### config.mk
export PLATFORM = ihp-sg13g2
export DESIGN_NAME = bcd_page_scheduler
export DESIGN_NICKNAME = d
export VERILOG_FILES = /design/src/rtl/bcd_page_scheduler.sv
export SDC_FILE = /design/constraint.sdc
export NUM_CORES = 1
export LEC_CHECK = 0
export BUFFER_PORTS_ARGS = -buffer_cell sg13g2_buf_2
export CAP_MARGIN = 20
export CELL_PAD_IN_SITES_DETAIL_PLACEMENT = 1
export CELL_PAD_IN_SITES_GLOBAL_PLACEMENT = 1
export CORE_AREA = 22 22 190 193
export CTS_BUF_LIST = sg13g2_buf_8
export DETAILED_ROUTE_END_ITERATION = 10
export DIE_AREA = 0 0 212 215
export HOLD_SLACK_MARGIN = 0.06
export PLACE_DENSITY_LB_ADDON = 0.1
export SLEW_MARGIN = 20
export SYNTH_ARGS = -nofsm -noshare
export SYNTH_HDL_FRONTEND = slang
export SYNTH_SLANG_ARGS = --single-unit
### constraint.sdc
create_clock -name Clk -period 5.3 [get_ports Clk]
set_input_delay 0.53 -clock Clk [delete_from_list [all_inputs] [get_ports Clk]]
set_output_delay 0.53 -clock Clk [all_outputs]
set_load 0.02 [all_outputs]
### src/rtl/bcd_page_scheduler.sv
// bcd_page_scheduler: requests a BCD conversion, snapshots the nine-digit result
// and pages it onto three seven-segment digits as blank/high/mid/low frames.
module bcd_page_scheduler #(
    parameter int unsigned DWELL_TICKS = 1,
    parameter int unsigned TIMEOUT     = 64,
    parameter logic [3:0]  BLANK_CODE  = 4'hF
) (
    input  logic        Clk,
    input  logic        rst,
    input  logic        run,
    input  logic        tick,
    output logic        conv_start,
    input  logic        conv_done,
    input  logic [35:0] bcd_in,
    output logic [11:0] seg_digits,
    output logic [1:0]  page,
    output logic        busy,
    output logic        err
);

    localparam logic [2:0] S_IDLE    = 3'd0;
    localparam logic [2:0] S_CONVERT = 3'd1;
    localparam logic [2:0] S_BLANK   = 3'd2;
    localparam logic [2:0] S_HI      = 3'd3;
    localparam logic [2:0] S_MID     = 3'd4;
    localparam logic [2:0] S_LO      = 3'd5;

    localparam logic [7:0] DWELL_LAST = 8'(DWELL_TICKS - 1);
    localparam logic [9:0] WAIT_LAST  = 10'(TIMEOUT - 1);

    logic [2:0]  state;
    logic [7:0]  dwell_cnt;
    logic [9:0]  wait_cnt;
    logic [35:0] snapshot;
    logic        dwell_done;

    // A tick on the last dwell count is the one that moves to the next frame.
    assign dwell_done = tick && (dwell_cnt == DWELL_LAST);

    always_ff @(posedge Clk or posedge rst) begin
        if (rst) begin
            state      <= S_IDLE;
            seg_digits <= 12'hFFF;
            page       <= 2'd0;
            conv_start <= 1'b0;
            busy       <= 1'b0;
            err        <= 1'b0;
            snapshot   <= 36'd0;
            dwell_cnt  <= 8'd0;
            wait_cnt   <= 10'd0;
        end else begin
            conv_start <= 1'b0;
            case (state)
                S_IDLE: begin
                    if (run) begin
                        state      <= S_CONVERT;
                        conv_start <= 1'b1;
                        wait_cnt   <= 10'd0;
                        busy       <= 1'b1;
                    end
                end
                S_CONVERT: begin
                    // A done on the expiring cycle wins over the timeout.
                    if (conv_done || (wait_cnt == WAIT_LAST)) begin
                        if (conv_done) begin
                            snapshot <= bcd_in;
                        end else begin
                            err <= 1'b1;
                        end
                        state      <= S_BLANK;
                        seg_digits <= {3{BLANK_CODE}};
                        page       <= 2'd0;
                        dwell_cnt  <= 8'd0;
                    end else begin
                        wait_cnt <= wait_cnt + 10'd1;
                    end
                end
                S_BLANK: begin
                    if (dwell_done) begin
                        state      <= S_HI;
                        seg_digits <= snapshot[35:24];
                        page       <= 2'd1;
                        dwell_cnt  <= 8'd0;
                    end else if (tick) begin
                        dwell_cnt <= dwell_cnt + 8'd1;
                    end
                end
                S_HI: begin
                    if (dwell_done) begin
                        state      <= S_MID;
                        seg_digits <= snapshot[23:12];
                        page       <= 2'd2;
                        dwell_cnt  <= 8'd0;
                    end else if (tick) begin
                        dwell_cnt <= dwell_cnt + 8'd1;
                    end
                end
                S_MID: begin
                    if (dwell_done) begin
                        state      <= S_LO;
                        seg_digits <= snapshot[11:0];
                        page       <= 2'd3;
                        dwell_cnt  <= 8'd0;
                    end else if (tick) begin
                        dwell_cnt <= dwell_cnt + 8'd1;
                    end
                end
                S_LO: begin
                    // run is only consulted here, so a started sequence always completes.
                    if (dwell_done) begin
                        dwell_cnt <= 8'd0;
                        if (run) begin
                            state      <= S_CONVERT;
                            conv_start <= 1'b1;
                            wait_cnt   <= 10'd0;
                        end else begin
                            state <= S_IDLE;
                            busy  <= 1'b0;
                        end
                    end else if (tick) begin
                        dwell_cnt <= dwell_cnt + 8'd1;
                    end
                end
                default: begin
                    state <= S_IDLE;
                    busy  <= 1'b0;
                end
            endcase
        end
    end

endmodule
==> results of run 1 <==
## area by class of cell
cell class	count	area, um2	share of cell area
Inverter	55	301	0.0378
Clock buffer	17	401	0.0503
Clock inverter	6	32.7	0.00410
Multi-Input combinational cell	242	2850	0.358
Timing Repair Buffer	90	757	0.0950
Sequential cell	74	3630	0.455
## Yosys cell counts (2+ instances only)
| master | instances | area (um2) |
|---|---|---|
| a21o_1 | 6 | 76.2 |
| a21oi_1 | 14 | 127 |
| a221oi_1 | 6 | 87.1 |
| a22oi_1 | 24 | 260 |
| and2_1 | 3 | 27.2 |
| and4_1 | 3 | 43.5 |
| buf_1 | 11 | 79.8 |
| buf_2 | 5 | 45.4 |
| dfrbpq_1 | 74 | 3630 |
| inv_1 | 54 | 294 |
| mux2_1 | 51 | 925 |
| nand2_1 | 13 | 94.3 |
| nand2b_1 | 5 | 45.4 |
| nand3_1 | 13 | 118 |
| nand3b_1 | 5 | 63.5 |
| nand4_1 | 12 | 131 |
| nor2_1 | 11 | 79.8 |
| nor2b_1 | 8 | 72.6 |
| nor3_1 | 8 | 72.6 |
| nor3_2 | 2 | 32.7 |
| o21ai_1 | 31 | 281 |
| or2_1 | 14 | 127 |
| or3_1 | 2 | 25.4 |
| or3_2 | 2 | 29.0 |
| or4_1 | 3 | 43.5 |
## per-layer routing
layer | global-route usage | part of all wire | vias to the layer above
Metal4 | 0 | 0.0014 | 0
Metal5 | 0 | 0 | -
Metal3 | 0.0835 | 0.47 | 8
Metal1 | - | - | 1610
Metal2 | 0.116 | 0.53 | 1412
## logic make-up (layout without fill, tap and decap cells)
group | after synthesis | after routing | synth area share
buf+inv | 73 | 168 | 0.0670
mux | 52 | 52 | 0.136
flops | 74 | 74 | 0.523
compound gates | 81 | 81 | 0.120
simple gates | 109 | 109 | 0.154
## stage by stage
step / utilization / area, um2 / hold slack [ps]
after floorplan: - / 6940 / 281
after global placement: 0.264 / 7530 / 282
after detailed placement: 0.264 / 7530 / 287
after CTS: 0.280 / 7970 / 298
after global routing: 0.280 / 7970 / 318
final: 0.280 / 7970 / 293
## worst reg2reg max path: stages, from the launching register on
cell      delay (ps)
dfrbpq_1         230
or2_1            230
nor3_1           640
buf_1            310
buf_1            200
buf_1            250
mux2_1           210
## state kept, by name (all words and copies together), names as in the netlist
name        flops
conv_start      1
state           3
seg_digits     12
snapshot       36
err             1
dwell_cnt       8
wait_cnt       10
page            2
busy            1
## where the power goes
part	internal [mW]	switching (mW)	total, mW
Sequential	1.07	0.104	1.18
Clock	0.237	0.158	0.396
Combinational	0.273	0.295	0.568
## worst paths after layout
check,from,endpoint
hold reg to reg,err,err
setup reg to reg,state[2],snapshot[7]
max in group asynchronous,rst,dwell_cnt[5]
setup / recovery,conv_done,snapshot[7]
min in group asynchronous,rst,snapshot[1]
hold / removal,err,err
==> run metrics, run 1 <==
Tot Pwr=2.14 mW; gr ovfl total=0; H-tree depth=4; setup TNS=0 ps; crit path max fanout=8; vias in the first global route=3441; fraction of layout instances using a drive strength above 1=0.171; Crit Path Class=in2reg; # setup viols final=0; Die Outline Area=0.0456 mm2; DRC viols=0; syn_area_per_cell=17.8 um2; register area share after synthesis=0.523; Tapcells=0; DR WL Metal3=7520 um; largest net degree at the start of global routing=17; relative slew slack=0.688; Tot GR Track Use=0.0491; Layout area overhead=14.8%; max-fanout violation count=1; CTS Hold Bufs=0; Worst path depth=7; worst slack, placed=2740 ps; Crit. End Element=flip-flop; most frequent cells in the layout=dfrbpq_1, inv_1, buf_2; initial antenna violation count=0; antenna cells=0; initial core utilization=0.243; Worst EP required=5420 ps; first-pass GRT wire length=24200 um; Final min period=2230 ps; Worst VDD drop=2250 uV; Netlist cell types=34; fillcell total=2054; CTS Root Cell=buf_8; reg-to-reg slack, setup=3130 ps; WL/cell=32.9 um; CP max stage cell=nor3_1; max frequency=448 MHz; Pwr per Cell Area=269 mW/mm2; worst setup margin=3070 ps; flops & latches, synth=74; status=complete, but fails checks; routability cong.=0.524; FP Rows=45; Post-Syn Area=0.00694 mm2; Critical Path Most Common Cell=buf_1; worst path arrival time=2350 ps; WL Metal2=8400 um; ys flop type=dfrbpq_1; final hold vios=0; yosys warns=1; CTS Sinks=74; failing checks=fanout limit; IO Port Bufs=57; core area=0.0285 mm2; CP bufs+invs=5; clock skew=3.33 ps; Die Span Y=215 um; slowest cell delay on critical path=630 ps; routed vias=3030; Metal4 WL=23 um; Post-DP HPWL=12400 um; drt total wl=15900 um; clock-pin slew on the worst setup and hold paths=30 ps; worst slew pin tran=782 ps; Hold Crit Depth=1; 1st-pass router iterations=4; final non-filler cell total=484; leakage power=1280 nW; Hold Crit Class=reg2reg; RSZ-0062 raised after global routing=no; placed insts=461; CTS tree=done; ratio of final minimum period to clock period=0.421; vias per std cell=6.26; Critical Path, Cell by Cell=buf_2 -> inv_1 -> nor3_1 -> buf_1 -> buf_1 -> buf_1 -> mux2_1; delay-heaviest family, CP=buffers and inverters; CTS Buf Count=17; worst-skew pair later-pin latency=230 ps; Max Transition Viols Final=0; most common cell after layout, fill and taps aside=dfrbpq_1; Layout Nets=521; Iteration-0 DRC Markers=108; Net Count, Synth=430; Max Cap Viol=0; Die Wd=212 um; IO Count=58; crit start category=input pin; Cells after Synth=389; R2R cell count=6; CTS Buffer Depth=2; Setup Buffers After CTS=0; post-CTS sizing=0; Final ANT Viol Nets=0
Note: power is estimated with default switching activity, not from simulation.
==> inputs of run 2 (changes only) <==
==> constraint.sdc (replaced) <==
create_clock -name Clk -period 1.8 [get_ports Clk]
set_input_delay 0.18 -clock Clk [delete_from_list [all_inputs] [get_ports Clk]]
set_output_delay 0.18 -clock Clk [all_outputs]
set_load 0.02 [all_outputs]
==> run metrics, run 2 (same netlist as run 1, synthesis figures left out) <==
Layout area overhead=16.3%; status=complete, but fails checks; CTS Sinks=74; largest registers=snapshot: 36 flops, seg_digits: 12 flops, wait_cnt: 10 flops; final non-filler cell total=495; max frequency=694 MHz; CTS Root Cell=buf_8; Layout Nets=532; CP bufs+invs=1; ratio of final minimum period to clock period=0.801; leakage power=1270 nW; final core area utilization=0.283; Die Wd=212 um; GR Util Metal4=0; Register Area=0.00363 mm2; Tot GR Track Use=0.0500; Die Outline Area=0.0456 mm2; slowest cell delay on critical path=310 ps; Worst VDD drop=6590 uV; initial antenna violation count=0; DRC viols=0; post-CTS sizing=0; Critical Path, Cell by Cell=nand4_1 -> nor2_1 -> a221oi_1 -> buf_1 -> mux2_1; grt Metal3 use=0.0839; IO Port Bufs=57; Die Span Y=215 um; relative slew slack=0.846; antenna cells=0; clock-pin slew on the worst setup and hold paths=30 ps; # setup viols final=0; H-tree depth=4; Hold Crit Class=in2reg; crit path max fanout=7; routability cong.=0.525; max reg flops=36; Iteration-0 DRC Markers=97; final hold vios=0; Tapcells=0; multi-input logic area=0.00285 mm2; Max Transition Viols Final=0; worst slew pin tran=387 ps; RSZ-0062 raised after global routing=no; IO Count=58; fraction of layout instances using a drive strength above 1=0.182; Worst EP required=1910 ps; Pwr per Cell Area=782 mW/mm2; vias in the first global route=3569; setup TNS=0 ps; grt peak-use layer=Metal2; first-pass GRT wire length=25000 um; CP max stage cell=nand4_1; Max Cap Viol=0; CTS Buffer Depth=2; worst path arrival time=1550 ps; initial core utilization=0.243; CTS Hold Bufs=0; CTS tree=done; drt total wl=16100 um; FP Rows=45; WL/cell=32.6 um; Post-DP HPWL=12600 um; worst-skew pair later-pin latency=230 ps; Final ANT Viol Nets=0; Final min period=1440 ps; 1st-pass router iterations=4; max-fanout violation count=1; vias per std cell=6.39; global-route Metal2 utilization=0.120; crit start category=flip-flop; fillcell total=2071; Reg with most FFs=snapshot; Crit. End Element=flip-flop; failing checks=fanout limit; CTS Buf Count=17; Crit Path Class=reg2reg; routed vias=3162; most frequent cells in the layout=dfrbpq_1, buf_2, inv_1; delay-heaviest family, CP=simple AND/OR/NAND/NOR gates; gr ovfl total=0; most common cell after layout, fill and taps aside=dfrbpq_1; core area=0.0285 mm2; placed insts=472; largest net degree at the start of global routing=17; clock skew=7.68 ps; Setup Buffers After CTS=0
## run 2: stage by stage
step	hold WS, ps	instance area, um2	total power [mW]	setup WS [ps]
finish	136	8070	6.31	359
global route	94.7	8070	6.71	237
CTS	114	8070	6.40	328
detailed placement	285	7640	5.22	343
global placement	285	7640	5.21	380
floorplan	266	6940	4.63	124
## run 2: final timing paths
kind / start / to / slack [ps] / cells past startpoint
setup / recovery: wait_cnt[0] / seg_digits[9] / 360 / 5
hold / removal: bcd_in[22] / snapshot[22] / 140 / 2
setup reg to reg: wait_cnt[0] / seg_digits[9] / 360 / 5
hold reg to reg: err / err / 290 / 1
max in group asynchronous: rst / snapshot[7] / 1050 / 4
min in group asynchronous: rst / snapshot[29] / 270 / 2
## run 2: cell type report
cell class	instances	area share
clock buffers	17	0.0497
flip-flops and latches	74	0.449
multi-input cells	242	0.353
inverters	55	0.0373
clock inverters	6	0.00405
repair buffers	101	0.107
## run 2: worst register-to-register path, stage by stage, from the launching register on
cell and delay (ps):
dfrbpq_1 240, nand4_1 310, nor2_1 250, a221oi_1 150, buf_1 190, mux2_1 170
## run 2: layer usage
metal | routed length (um) | vias up | part of all wire
Metal3 | 7750 | 18 | 0.48
Metal2 | 8220 | 1512 | 0.51
Metal4 | 147 | 0 | 0.0091
Metal1 | - | 1632 | -
Metal5 | 0 | - | 0
## run 2: power by group
group / internal, mW / switching [mW] / total, mW
Clock: 0.696 / 0.462 / 1.16
Combinational: 0.824 / 0.888 / 1.71
Sequential: 3.16 / 0.285 / 3.44
==> inputs of run 3 (changes only) <==
--- a/config.mk
+++ b/config.mk
@@ -5,14 +5,15 @@
 export SDC_FILE = /design/constraint.sdc
 export NUM_CORES = 1
 export LEC_CHECK = 0
+export ABC_AREA = 1
 export BUFFER_PORTS_ARGS = -buffer_cell sg13g2_buf_2
 export CAP_MARGIN = 20
 export CELL_PAD_IN_SITES_DETAIL_PLACEMENT = 1
 export CELL_PAD_IN_SITES_GLOBAL_PLACEMENT = 1
-export CORE_AREA = 22 22 190 193
+export CORE_AREA = 22 22 188 191
 export CTS_BUF_LIST = sg13g2_buf_8
 export DETAILED_ROUTE_END_ITERATION = 10
-export DIE_AREA = 0 0 212 215
+export DIE_AREA = 0 0 210 213
 export HOLD_SLACK_MARGIN = 0.06
 export PLACE_DENSITY_LB_ADDON = 0.1
 export SLEW_MARGIN = 20
==> constraint.sdc (replaced) <==
create_clock -name Clk -period 1.3 [get_ports Clk]
set_input_delay 0.13 -clock Clk [delete_from_list [all_inputs] [get_ports Clk]]
set_output_delay 0.13 -clock Clk [all_outputs]
set_load 0.02 [all_outputs]
==> run metrics, run 3 <==
routed vias=3298; Die Outline Area=0.0447 mm2; Crit. End Element=flip-flop; delay-heaviest family, CP=simple AND/OR/NAND/NOR gates; Min Hold Slack=82.1 ps; synth cell count leaders=dfrbpq_1, nand2_1, inv_1; terminus of the critical flop-to-flop path=state[1]; leakage power=1160 nW; vias in the first global route=3737; # setup viols final=0; gr ovfl total=0; vias per std cell=5.43; drt total wl=15400 um; final hold vios=0; largest registers=snapshot: 36 flops, seg_digits: 12 flops, wait_cnt: 10 flops; Yosys top cell by area=dfrbpq_1; max frequency=783 MHz; Critical path origin=wait_cnt[7]; core area=0.0275 mm2; Post-Syn Area=0.00680 mm2; Layout area overhead=32.2%; worst slack, placed=-27.0 ps; Iteration-0 DRC Markers=84; slowest cell delay on critical path=210 ps; final non-filler cell total=607; Worst VDD drop=34000 uV; Post-DP HPWL=12200 um; worst path arrival time=1390 ps; Cells after Synth=432; Tapcells=0; CTS Sinks=74; worst-skew pair later-pin latency=240 ps; CP bufs+invs=3; first-pass GRT wire length=24000 um; Reg with most FFs=snapshot; RSZ-0062 raised after global routing=yes; most frequent cells in the layout=buf_2, dfrbpq_1, inv_1; DRC viols=0; Layout Nets=644; initial core utilization=0.247; reg-to-reg slack, setup=20 ps; DR WL Metal3=6800 um; CP max stage cell=dfrbpq_1; Metal4 WL=28 um; Hold Crit Class=in2reg; IO Count=58; yosys warns=1; ratio of final minimum period to clock period=0.982; Pwr per Cell Area=1080 mW/mm2; failing checks=fanout limit; flops & latches, synth=74; Critical Path, Cell by Cell=inv_1 -> nand2_1 -> nor2_2 -> nand4_1 -> nand3_1 -> buf_2 -> nand3_1 -> buf_2 -> nand2_2 -> nand2_1; Tot GR Track Use=0.0479; CP Capture Point=state[1]; fraction of layout instances using a drive strength above 1=0.282; max-fanout violation count=1; worst slew pin tran=252 ps; IO Port Bufs=57; Worst R2R Start=wait_cnt[7]; cells taking the most area after synthesis=dfrbpq_1, nand2_1, mux2_1; Die Span Y=213 um; clock skew=11.2 ps; initial antenna violation count=0; crit path max fanout=4; Die Wd=210 um; Tot Pwr=9.75 mW; WL/cell=25.4 um; CTS Buf Count=17; routability cong.=0.506; Worst EP required=1410 ps; ys flop type=dfrbpq_1; most common cell in the netlist=dfrbpq_1; worst setup margin=23.5 ps; Netlist cell types=26; max reg flops=36; Max Transition Viols Final=0; CTS Buffer Depth=2; FP Rows=44; syn_area_per_cell=15.8 um2; crit start category=flip-flop; R2R cell count=10; WL Metal2=8570 um; Max Cap Viol=0; relative slew slack=0.900; placed insts=550; CTS Root Cell=buf_8; setup TNS=0 ps; register area share after synthesis=0.533; H-tree depth=4; CTS tree=done; Net Count, Synth=473; 1st-pass router iterations=4; Crit Path Class=reg2reg; status=complete, but fails checks; Worst path depth=10; most common cell after layout, fill and taps aside=buf_2; top cell type's share of synthesized area=0.533; Final ANT Viol Nets=0; fillcell total=2006; Final min period=1280 ps; antenna cells=0; largest net degree at the start of global routing=17; clock-pin slew on the worst setup and hold paths=30 ps
-- run 3: cell types whose count changed after synthesis, moves of 10 or more --
cell     change
nor2b_1     +12
nor2_1      +26
a22oi_1     -23
or2_1       -14
mux2_1      -29
nand2_2     +23
a21oi_1     +10
nand2_1     +58
-- run 3: how the worst min path moves through the flow --
stage                    start            to  slack [ps]  cells past startpoint
floorplan            conv_done           err         210                      1
global placement           err           err         280                      2
detailed placement         err           err         280                      2
CTS                 bcd_in[34]  snapshot[34]          60                      3
global route        bcd_in[21]  snapshot[21]          60                      2
finish              bcd_in[26]  snapshot[26]          80                      3
-- run 3: power by group --
group / total (mW) / internal (mW) / switching, mW
Sequential: 4.55 / 4.25 / 0.300
Clock: 1.60 / 0.964 / 0.639
Combinational: 3.60 / 1.85 / 1.75
-- run 3: what timing repair did --
| item | in CTS | in global routing |
|---|---|---|
| gates cloned | 0 | 0 |
| endpoints found under the hold margin | 8 | 10 |
| hold buffers | 8 | 10 |
| pin swaps | 9 | 17 |
| resized for setup | 5 | 45 |
| setup buffers | 10 | 10 |
| setup endpoints to repair | 9 | 37 |
-- run 3: tightest hold or removal path, delay by kind of cell --
kind            cells  cell delay (ps)
buf+inv             1               50
compound gates      1               30
simple gates        1               30
-- run 3: per-layer routing --
layer / GRT usage / vias up / share of wire
Metal1: - / 1813 / -
Metal2: 0.117 / 1470 / 0.56
Metal3: 0.0792 / 13 / 0.44
Metal4: 0 / 2 / 0.0018
Metal5: 0 / - / 0.00045
-- run 3: layout make-up --
| cell class | count | area (um2) | share of cell area |
|---|---|---|---|
| Multi-Input combinational cell | 283 | 2780 | 0.309 |
| Clock inverter | 6 | 32.7 | 0.00363 |
| Sequential cell | 74 | 3630 | 0.403 |
| Inverter | 57 | 323 | 0.0359 |
| Clock buffer | 17 | 401 | 0.0446 |
| Timing Repair Buffer | 170 | 1830 | 0.203 |
-- run 3: logic make-up after synthesis --
logic type,count (synthesis),synth area share
AOI/OAI and AO/OA,48,0.0651
xor gates and xnor gates,1,0.00213
buffers and inverters,75,0.0712
DFF,74,0.533
muxes,22,0.0587
and+or+nand+nor,212,0.270
-- run 3: stage by stage --
stage | instance area, um2 | utilization
after global placement | 7890 | 0.287
after CTS | 8560 | 0.311
after floorplan | 6810 | -
after global routing | 9000 | 0.327
final | 9000 | 0.327
after detailed placement | 7890 | 0.287
